--- config.mk ---
export PLATFORM = ihp-sg13g2
export DESIGN_NAME = serial_sub_ctrl
export DESIGN_NICKNAME = d
export VERILOG_FILES = /design/src/rtl/serial_sub_pkg.sv /design/src/rtl/full_sub_cell.sv /design/src/rtl/serial_sub_ctrl.sv
export SDC_FILE = /design/constraint.sdc
export NUM_CORES = 1
export LEC_CHECK = 0
export BUFFER_PORTS_ARGS = -buffer_cell sg13g2_buf_2
export CORE_ASPECT_RATIO = 0.5
export CORE_MARGIN = 30
export CORE_UTILIZATION = 30
export DETAILED_ROUTE_END_ITERATION = 7
export PLACE_DENSITY_LB_ADDON = 0.3
export SYNTH_ARGS = -nofsm -noshare
export SYNTH_HDL_FRONTEND = slang
export SYNTH_SLANG_ARGS = --single-unit
--- constraint.sdc ---
create_clock -name clk -period 1.5 [get_ports clk]
set_input_delay 0.3 -clock clk [delete_from_list [all_inputs] [get_ports clk]]
set_output_delay 0.3 -clock clk [all_outputs]
set_load 0.005 [all_outputs]
--- src/rtl/serial_sub_pkg.sv ---
`default_nettype none
// ============================================================================
// Module      : serial_sub_pkg
// Description : Shared types and constants for the bit-serial subtractor.
//               Provides the controller state encoding and the default
//               operand width.
// Revision    : 1.0 - initial release
// ============================================================================
package serial_sub_pkg;

  localparam int DEFAULT_WIDTH = 8;

  typedef enum logic [1:0] {
    S_IDLE  = 2'b00,
    S_SHIFT = 2'b01,
    S_DONE  = 2'b10
  } sub_state_e;

endpackage : serial_sub_pkg
`default_nettype wire

--- src/rtl/full_sub_cell.sv ---
`default_nettype none
// ============================================================================
// Module      : full_sub_cell
// Description : 1-bit full subtractor, purely combinational.
//               Computes x - y - bi, producing difference d and borrow bo.
// Ports       : x  (in)  minuend bit
//               y  (in)  subtrahend bit
//               bi (in)  borrow-in
//               d  (out) difference bit
//               bo (out) borrow-out
// Revision    : 1.0 - initial release
// ============================================================================
module full_sub_cell (
  input  logic x,
  input  logic y,
  input  logic bi,
  output logic d,
  output logic bo
);

  assign d  = x ^ y ^ bi;
  // A borrow is needed whenever the bits to subtract outweigh x.
  assign bo = (~x & y) | (~x & bi) | (y & bi);

endmodule : full_sub_cell
`default_nettype wire

--- src/rtl/serial_sub_ctrl.sv ---
`default_nettype none
// ============================================================================
// Module      : serial_sub_ctrl
// Description : Bit-serial WIDTH-bit subtractor controller. Captures a, b and
//               bin on the accept edge, then walks a single full-subtractor
//               cell LSB-first over WIDTH cycles and presents the registered
//               difference and borrow-out with a one-cycle done pulse.
// Ports       : clk   (in)  clock, rising edge
//               rst   (in)  asynchronous active-high reset
//               start (in)  request, sampled only while idle
//               a     (in)  minuend   [WIDTH-1:0]
//               b     (in)  subtrahend[WIDTH-1:0]
//               bin   (in)  borrow-in
//               busy  (out) high while shifting
//               done  (out) one-cycle result-valid pulse
//               diff  (out) a-b-bin mod 2^WIDTH, held until next done
//               bout  (out) borrow-out, 1 iff a < b+bin
// Revision    : 1.0 - initial release
// ============================================================================
module serial_sub_ctrl
  import serial_sub_pkg::*;
#(
  parameter int WIDTH = DEFAULT_WIDTH
) (
  input  logic             clk,
  input  logic             rst,
  input  logic             start,
  input  logic [WIDTH-1:0] a,
  input  logic [WIDTH-1:0] b,
  input  logic             bin,
  output logic             busy,
  output logic             done,
  output logic [WIDTH-1:0] diff,
  output logic             bout
);

  localparam int               C_CNT_W    = $clog2(WIDTH);
  localparam logic [C_CNT_W-1:0] C_CNT_LAST = C_CNT_W'(WIDTH - 1);

  sub_state_e         r_state;
  sub_state_e         w_next_state;
  logic               w_busy;
  logic               w_done;

  logic [WIDTH-1:0]   r_a_sr;
  logic [WIDTH-1:0]   r_b_sr;
  logic [WIDTH-1:0]   r_d_sr;
  logic               r_brw;
  logic [C_CNT_W-1:0] r_cnt;
  logic [WIDTH-1:0]   r_diff;
  logic               r_bout;

  logic               w_d;
  logic               w_bo;
  logic               w_last;

  full_sub_cell u_cell (
    .x  (r_a_sr[0]),
    .y  (r_b_sr[0]),
    .bi (r_brw),
    .d  (w_d),
    .bo (w_bo)
  );

  assign w_last = (r_cnt == C_CNT_LAST);

  // State register.
  always_ff @(posedge clk or posedge rst) begin
    if (rst) begin
      r_state <= S_IDLE;
    end else begin
      r_state <= w_next_state;
    end
  end

  // Next-state and status decode; busy/done depend only on the state
  // register so they carry no combinational path from the inputs.
  always_comb begin
    w_next_state = S_IDLE;
    w_busy       = 1'b0;
    w_done       = 1'b0;
    case (r_state)
      S_IDLE: begin
        w_next_state = start ? S_SHIFT : S_IDLE;
      end
      S_SHIFT: begin
        w_busy       = 1'b1;
        w_next_state = w_last ? S_DONE : S_SHIFT;
      end
      S_DONE: begin
        w_done       = 1'b1;
        w_next_state = S_IDLE;
      end
      default: begin
        w_next_state = S_IDLE;
      end
    endcase
  end

  // Operand shift registers, borrow chain, counter and result registers.
  always_ff @(posedge clk or posedge rst) begin
    if (rst) begin
      r_a_sr <= '0;
      r_b_sr <= '0;
      r_d_sr <= '0;
      r_brw  <= 1'b0;
      r_cnt  <= '0;
      r_diff <= '0;
      r_bout <= 1'b0;
    end else begin
      case (r_state)
        S_IDLE: begin
          if (start) begin
            r_a_sr <= a;
            r_b_sr <= b;
            r_d_sr <= '0;
            r_brw  <= bin;
            r_cnt  <= '0;
          end
        end
        S_SHIFT: begin
          r_a_sr <= r_a_sr >> 1;
          r_b_sr <= r_b_sr >> 1;
          // Difference bits enter at the MSB so the LSB lands at bit 0
          // after WIDTH shifts.
          r_d_sr <= {w_d, r_d_sr[WIDTH-1:1]};
          r_brw  <= w_bo;
          if (w_last) begin
            r_diff <= {w_d, r_d_sr[WIDTH-1:1]};
            r_bout <= w_bo;
          end else begin
            r_cnt <= r_cnt + C_CNT_W'(1);
          end
        end
        default: begin
        end
      endcase
    end
  end

  assign busy = w_busy;
  assign done = w_done;
  assign diff = r_diff;
  assign bout = r_bout;

endmodule : serial_sub_ctrl
`default_nettype wire
======== Yosys cells after proc, flatten, opt, wreduce, memory -nomap -nowiden ========
Index checks and enable logic that the tools add are counted.
word-level totals
  word-level logic and storage cells ...... 43
  register bits after elaboration ......... 39
cells by class
  reductions and logical operators ........ 5
  bitwise logic cells ..................... 8
  add/subtract/negate cells ............... 1
  mux-type cells .......................... 16
  eq/ne operators ......................... 5
operators by type and width
  operator                                        number
  one-hot mux 8 bit (2 select lines)              3
  2-to-1 mux 8 bit                                3
  2-to-1 mux 3 bit                                2
  one-hot mux 3 bit (2 select lines)              1
  2-to-1 mux 1 bit                                4
  inequality test 2 bit (second input constant)   2
  one-hot mux 2 bit (2 select lines)              1
  AND reduction 2 bit                             2
  adder 3 x 1 -> 3 bit (second input constant)    1
  bitwise AND 1 bit                               3
  == test 3 bit (second input constant)           1
  AND reduction 3 bit                             1
  == test 2 x 1 -> 1 bit (second input constant)  1
  == test 2 bit (second input constant)           1
  logical NOT 2 bit                               1
  2-to-1 mux 2 bit                                1
  bitwise OR 1 bit                                2
  one-hot mux 1 bit (2 select lines)              1
  nonzero test 2 bit                              1
  bitwise XOR 1 bit                               2
  NOT 1 bit                                       1

======== Logic depth before layout (Yosys ltp) ========
Gate-level depths: netlist of the first run.
  depth in word-level cells ............... 5
  depth in mapped cells ................... 6
  gate-level depth less buffers ........... 4

======== Hierarchy ========
Synthesis of the first run repeated with hierarchy kept, for this count alone.
unflattened totals
  cells, all modules ...................... 154
  area, all modules ....................... 3,089.3 µm²
by module, submodules not included
  module           sequential area each (µm²)  cells each  times used  area an instance (µm²)
  serial_sub_ctrl  1,861.6                     149         1           3,029.4
  full_sub_cell    0.0                         5           1           59.9

======== Least setup slack after synthesis of the first run ========
No wires, ideal clock.
  path type ............................... reg-to-reg
  start ................................... reg r_state[1]
  end ..................................... reg r_diff[7], in the netlist diff[7]
  arrival ................................. 774 ps
  stages on the path, launching flop included .. 7
  required time ........................... 1,378 ps
  path buffers ............................ 2
  slack ................................... 604 ps
  cells stage by stage .................... dfrbpq_1 -> buf_8 -> nand2b_2 -> or2_1 -> buf_8 -> inv_8 -> mux2_1
on the way
  cells in the longest elaborated chain, start to end .. 2
ends and longest elaborated chain
  element                        RTL line                RTL
  from (decl)                    serial_sub_ctrl.sv:40   sub_state_e r_state;
  from (signal assigned)         serial_sub_ctrl.sv:72   r_state <= w_next_state;
  == test 2 x 1 -> 1 bit         serial_sub_ctrl.sv:111  case (r_state)
  AND reduction 2 bit (no line)  -
  to (signal assigned)           serial_sub_ctrl.sv:129  r_diff <= {w_d, r_d_sr[WIDTH-1:1]};
  to (decl)                      serial_sub_ctrl.sv:50   logic [WIDTH-1:0] r_diff;
No other way between the ends.
A chain may end at the register's enable or synchronous reset.

======== Worst setup path after layout of the first run ========
  start ................................... reg r_state[0]
  end ..................................... out done
on the way
  cells in the longest elaborated chain, start to end .. 2
ends and longest elaborated chain
  element           RTL line               RTL
  == test 2 bit     serial_sub_ctrl.sv:82  case (r_state)
  2-to-1 mux 1 bit  serial_sub_ctrl.sv:82
  to (decl)         serial_sub_ctrl.sv:32  output logic done,
No other way between the ends.

==> key figures, run 1 <==
Outcome
  • Run status: complete, no violations

Floorplan
  • Initial standard-cell utilization of the core: 0.318
  • Tap cell count: 0
  • DIE HEIGHT: 132 um
  • Die span in x: 204 um
  • Number of placement rows: 18
  • Floorplan die area: 26900 um^2
  • Core area: 9770 um^2
  • Number of ports placed on the die boundary: 31

Detailed routing
  • Amount of wire on Metal4 after detailed routing: 35 um
  • Via count of the routed design: 1319
  • Length of routed wiring on Metal2: 3.24 mm
  • Average routed wire per standard cell: 28.1 um
  • Remaining antenna violation count: 0
  • Routed vias/inst: 6.19
  • Total detailed-routing wirelength: 5.98 mm
  • Metal3 wire len: 2.71 mm
  • Number of detailed-route iterations in the first pass: 4
  • # DRC: 0
  • DR iter-0 viols: 37
  • Highest routed layer: Metal4

Min path
  • Hold path cells: 2
  • Start point of the worst hold path: r_a_sr[1]$_DFFE_PP0P_
  • Min-Delay Path Class: reg2reg

Critical path
  • Depth of the most critical reg-to-reg path: 5
  • Required time at the endpoint of the critical path: 1.20 ns
  • Reg-to-reg critical path startpoint: r_state[0]$_DFF_PP0_
  • Crit path DAT: 0.89 ns
  • Crit path launch: r_state[0]$_DFF_PP0_
  • Startpoint kind of the worst setup timing path: flop
  • Setup Crit Path Kind: reg2out
  • CP Capture Type: output port
  • Top fanout value on the critical path: 8

Yosys
  • Distinct cell type count after synthesis: 25
  • Top-area cell type share of the netlist area: 0.600
  • Sequential cell area fraction in the yosys report: 0.600
  • Number of nets produced by synthesis: 179
  • Average size of a mapped cell: 19.5 um^2
  • Mapped Cells: 159
  • Yosys warnings: 1
  • Most area-consuming cells after synthesis: dfrbpq_1 60%, o21ai_1 9.7%, a22oi_1 5.6%, mux2_1 4.7%, a21o_1 2.9%
  • Synthesized cell area: 3100 um^2
  • Number of register bits inferred by synthesis: 38
  • Most area-hungry cell type in the Yosys netlist: dfrbpq_1

Pwr
  • Leakage power total: 401 nW
  • Total power density per cell area: 1010 nW/um^2
  • Peak ir drop on the vdd network: 9.18 mV

STA
  • Transition time at the pin with the least slew margin: 0.224 ns
  • F_max: 843 MHz
  • Final min period: 1.19 ns
  • Final worst path period share: 0.791
  • Setup Skew: 0.00235 ns
  • Setup ws final: 0.313 ns
  • Number of max-fanout violations in the final report: 0
  • Setup repair after global routing missed its margin: false
  • Final count of negative-setup-slack endpoints: 0
  • Total count of max-transition violations in the final report: 0
  • Max_slew headroom: 0.911
  • Post-Route Setup TNS: 0 ns
  • Hold_ws: 0.291 ns
  • Final-report hold violation count: 0

CTS
  • Clock Pin Slew Worst Setup and Hold Paths: 0.03 ns
  • # H-tree levels: 3
  • Max clock buf depth: 2
  • Root buf cell: buf_8
  • CTS hold repair buffers: 0
  • Insertion delay of the later-clocked pin in the worst-skew pair: 0.17 ns
  • Clk sink count: 38
  • Total of cells resized after clock tree synthesis: 0
  • Buffer count from post-CTS setup fixing: 0
  • Clock tree from TritonCTS: built
  • Number of buffers inserted during clock tree synthesis: 9

GRT
  • Via count of the first global-routing pass: 1456
  • Pin count of the biggest net entering global routing: 9
  • Total track usage: 0.0312
  • First-pass GRT wire length: 9.32 mm
  • Antenna violations before repair: 0
  • Total grt overflow: 0

Placed design
  • Worst setup slack before clock tree synthesis: 0.349 ns
  • DPL Wire Length: 4.47 mm
  • Last weighted congestion value of the routability-driven placer: 0.482
  • Number of I/O port buffers: 30

Layout
  • Final-stage net count: 233
  • Area Overhead vs Synth: 18.5%
  • Footprint of the multi-input gates: 1080 um^2
  • Combined flip-flop and latch cell area: 1860 um^2
  • Ratio of cells with drive above 1 in the final layout: 0.221
  • Fillcell total: 615
  • Antenna diode count: 0

Run
  • Number of max-cap violations: 0
synth_stat cells:
| master | number |
|---|---|
| xnor2_1 | 2 |
| a21oi_1 | 6 |
| or2_1 | 2 |
| nand3_1 | 3 |
| buf_8 | 2 |
| a221oi_1 | 1 |
| nor2_1 | 3 |
| nor2b_1 | 3 |
| and2_1 | 5 |
| inv_1 | 7 |
| inv_8 | 1 |
| dfrbpq_1 | 38 |
| nor3_1 | 4 |
| nand2b_2 | 1 |
| a21o_1 | 7 |
| buf_2 | 2 |
| nand2b_1 | 3 |
| nor2_2 | 1 |
| mux2_1 | 8 |
| o21ai_1 | 33 |
| inv_2 | 1 |
| nor2b_2 | 1 |
| a22oi_1 | 16 |
| buf_1 | 5 |
| nand2_1 | 4 |
cell type report:
type	instances	area share
Timing Repair Buffer	52	0.123
Multi-Input combinational cell	103	0.293
Clock buffer	9	0.0577
Inverter	9	0.0173
Sequential cell	38	0.506
Clock inverter	2	0.00296
kinds of logic (layout without fill, tap and decap cells):
logic type,count (synthesis),count (layout),synth area share
xor gates and xnor gates,2,2,0.00936
and+or+nand+nor,30,30,0.0872
DFF,38,38,0.600
muxes,8,8,0.0468
buffers and inverters,18,72,0.0532
AOI/OAI and AO/OA,63,63,0.203
worst paths after layout:
check	endpoint	slack (ns)
min reg2reg	r_a_sr[1]$_DFFE_PP0P_	0.29
min in group asynchronous	r_d_sr[5]$_DFFE_PP0P_	0.46
max reg2reg	r_b_sr[0]$_DFFE_PP0P_	0.38
max in group asynchronous	diff[7]$_DFFE_PP0P_	0.68
min	r_a_sr[1]$_DFFE_PP0P_	0.29
max	done	0.31
power breakdown:
| part | internal, mW | switching (mW) | total (mW) |
|---|---|---|---|
| Clock | 0.444 | 0.268 | 0.712 |
| Combinational | 0.423 | 0.465 | 0.888 |
| Sequential | 1.94 | 0.162 | 2.10 |
critical path: stages, from the launching register on:
cell and delay [ns]:
dfrbpq_1 0.27, buf_1 0.21, buf_1 0.12, nor2_1 0.04
buf_2 0.09
layer usage:
metal,up-vias,track usage
Metal1,707,-
Metal2,604,0.0754
Metal3,8,0.0520
Metal4,0,0
Metal5,-,0
sequential cells by signal (all words and copies together), names as in the netlist:
register / flops
r_b_sr: 8
diff: 8
r_d_sr: 7
bout: 1
r_brw: 1
r_cnt: 3
r_a_sr: 8
r_state: 2
layout by cell type, fill, tap and decap left out, drive strengths merged, types with 5 or more instances in the layout:
cell	n
a21o	7
o21ai	33
and2	5
mux2	8
dfrbpq	38
buf	61
a22oi	16
inv	11
a21oi	6
through the flow:
stage / total power, mW / util / cell area (um^2) / instances
6_report: 3.70 / 0.376 / 3680 / 213
3_3_place_gp: 3.00 / 0.354 / 3450 / 202
4_1_cts: 3.75 / 0.376 / 3680 / 213
5_1_grt: 3.91 / 0.376 / 3680 / 213
3_5_place_dp: 3.02 / 0.354 / 3450 / 202
2_1_floorplan: 2.73 / - / 3100 / 159
Power figures use the tool's default switching activity.
==> run 2, diff against run 1 <==
Clock period 1.5 ns to 1.2 ns, I/O delays scaled along.
==> key figures, run 2 (synthesis results as in run 1) <==
Outcome
  • Run status: complete, no violations

Floorplan
  • Number of ports placed on the die boundary: 31 (unchanged)
  • Floorplan die area: 26900 um^2 (unchanged)
  • DIE HEIGHT: 132 um (unchanged)
  • Core area: 9770 um^2 (unchanged)
  • Number of placement rows: 18 (unchanged)
  • Initial standard-cell utilization of the core: 0.318 (unchanged)
  • Die span in x: 204 um (unchanged)
  • Tap cell count: 0 (unchanged)

Pwr
  • Total power density per cell area: 1250 nW/um^2 (+24%)
  • Peak ir drop on the vdd network: 11.1 mV (+21%)
  • Leakage power total: 400 nW (-0.28%)

CTS
  • Total of cells resized after clock tree synthesis: 0 (unchanged)
  • # H-tree levels: 3 (unchanged)
  • CTS hold repair buffers: 0 (unchanged)
  • Root buf cell: buf_8
  • Max clock buf depth: 2 (unchanged)
  • Clock Pin Slew Worst Setup and Hold Paths: 0.03 ns (about the same)
  • Insertion delay of the later-clocked pin in the worst-skew pair: 0.17 ns (about the same)
  • Clk sink count: 38 (unchanged)
  • Buffer count from post-CTS setup fixing: 0 (unchanged)
  • Number of buffers inserted during clock tree synthesis: 9 (unchanged)
  • Clock tree from TritonCTS: built

Placed design
  • Number of I/O port buffers: 30 (unchanged)
  • Worst setup slack before clock tree synthesis: 0.195 ns (-0.154 ns)
  • Cell Area, Placed: 3500 um^2 (+1.5%)
  • Post-Place Cells: 203 (+0.50%)
  • DPL Wire Length: 4.56 mm (+1.9%)
  • Last weighted congestion value of the routability-driven placer: 0.480 (-0.35%)

Detailed routing
  • Number of detailed-route iterations in the first pass: 3 (-1)
  • Routed vias/inst: 6.07 (-2.1%)
  • Total detailed-routing wirelength: 5.82 mm (-2.8%)
  • # DRC: 0 (unchanged)
  • Via count of the routed design: 1298 (-1.6%)
  • Remaining antenna violation count: 0 (unchanged)
  • Average routed wire per standard cell: 27.2 um (-3.3%)
  • DR iter-0 viols: 35 (-5.4%)

Layout
  • Ratio of cells with drive above 1 in the final layout: 0.243 (+0.0223)
  • Area Overhead vs Synth: 20.1%
  • Antenna diode count: 0 (unchanged)
  • Fillcell total: 614 (-0.16%)
  • Final standard cell area without fillers: 3730 um^2 (+1.4%)
  • Footprint of the multi-input gates: 1080 um^2 (unchanged)
  • Final-stage net count: 234 (+0.43%)
  • Most common cell after layout, fill and taps aside: dfrbpq_1
  • Finished Layout Cells: 214 (+0.47%)
  • Combined flip-flop and latch cell area: 1860 um^2 (unchanged)
  • Highest-count cells in the layout ignoring fill and taps: 38 x dfrbpq_1, 34 x buf_2, 33 x o21ai_1, 16 x a22oi_1, 15 x buf_1

GRT
  • Via count of the first global-routing pass: 1394 (-4.3%)
  • First-pass GRT wire length: 9.01 mm (-3.2%)
  • Total track usage: 0.0301 (-0.00111)
  • Pin count of the biggest net entering global routing: 9 (unchanged)
  • Total grt overflow: 0 (unchanged)
  • Antenna violations before repair: 0 (unchanged)

STA
  • Number of max-fanout violations in the final report: 0 (unchanged)
  • Hold_ws: 0.238 ns (-0.0526 ns)
  • Max_slew headroom: 0.915 (+0.00459)
  • Final-report hold violation count: 0 (unchanged)
  • Setup Skew: 0.00205 ns (-0.000304 ns)
  • Final min period: 1.06 ns
  • Transition time at the pin with the least slew margin: 0.213 ns (-0.0115 ns)
  • Final count of negative-setup-slack endpoints: 0 (unchanged)
  • Setup ws final: 0.144 ns (-0.170 ns)
  • Total count of max-transition violations in the final report: 0 (unchanged)
  • Setup repair after global routing missed its margin: false
  • Final worst path period share: 0.880
  • F_max: 947 MHz
  • Post-Route Setup TNS: 0 ns (unchanged)

Critical path
  • Top fanout value on the critical path: 7 (-1)
  • CP Capture Type: output port
  • Crit path DAT: 0.82 ns (-0.07 ns)
  • Startpoint kind of the worst setup timing path: flop
  • Required time at the endpoint of the critical path: 0.96 ns (-0.24 ns)
  • Critical-path cell list: nand2b_2 -> buf_1 -> inv_2 -> buf_2
  • Slowest stage delay, CP: 0.22 ns (-0.05 ns)
  • Critical-path top delay cell: dfrbpq_1
  • Setup Crit Path Kind: reg2out

Min path
  • Min-Delay Path Class: in2reg

Run
  • Number of max-cap violations: 0 (unchanged)
-- run 2: cell types whose count changed in the layout (fill, tap and decap cells not counted) --
cell / change
buf_1: -4
buf_4: +1
buf_8: +2
buf_2: +2
-- run 2: through the flow --
step                      utilization  total power [mW]
after floorplan                     -              3.41
after global placement          0.359              3.77
after detailed placement        0.359              3.80
after CTS                       0.382              4.68
after global routing            0.382              4.88
final                           0.382              4.64
-- run 2: worst paths after layout --
| path | startpoint | end | slack [ns] | cells after the start |
|---|---|---|---|---|
| hold / removal | a[7] | r_a_sr[7]$_DFFE_PP0P_ | 0.24 | 3 |
| setup reg to reg | r_state[1]$_DFF_PP0_ | r_b_sr[5]$_DFFE_PP0P_ | 0.20 | 5 |
| max in group asynchronous | rst | r_d_sr[3]$_DFFE_PP0P_ | 0.52 | 4 |
| hold reg to reg | r_b_sr[2]$_DFFE_PP0P_ | r_b_sr[2]$_DFFE_PP0P_ | 0.29 | 2 |
| setup / recovery | r_state[1]$_DFF_PP0_ | busy | 0.14 | 4 |
| min in group asynchronous | rst | r_b_sr[0]$_DFFE_PP0P_ | 0.45 | 2 |
-- run 2: worst max-delay path: cells and delay by family (launching register included) --
family	cells	cell delay, ns
AND/OR/NAND/NOR	1	0.11
buffers and inverters	3	0.32
flip-flops	1	0.22
-- run 2: cell type report --
class	instances	share of cell area
repair buffers	53	0.135
inverters	9	0.0170
flip-flops and latches	38	0.500
multi-input cells	103	0.289
clock inverters	2	0.00292
clock buffers	9	0.0570
-- run 2: where the power goes --
group / internal, mW / total, mW / switching (mW)
logic: 0.548 / 1.12 / 0.567
clock network: 0.555 / 0.887 / 0.332
registers: 2.43 / 2.64 / 0.215
total: 3.53 / 4.64 / 1.11
-- run 2: metal layers --
layer,share of wire,GRT usage,routed length (um),up-vias
Metal3,0.46,0.0501,2690,2
Metal4,0.00017,0,1,0
Metal5,0,0,0,-
Metal2,0.54,0.0728,3120,585
Metal1,-,-,-,711
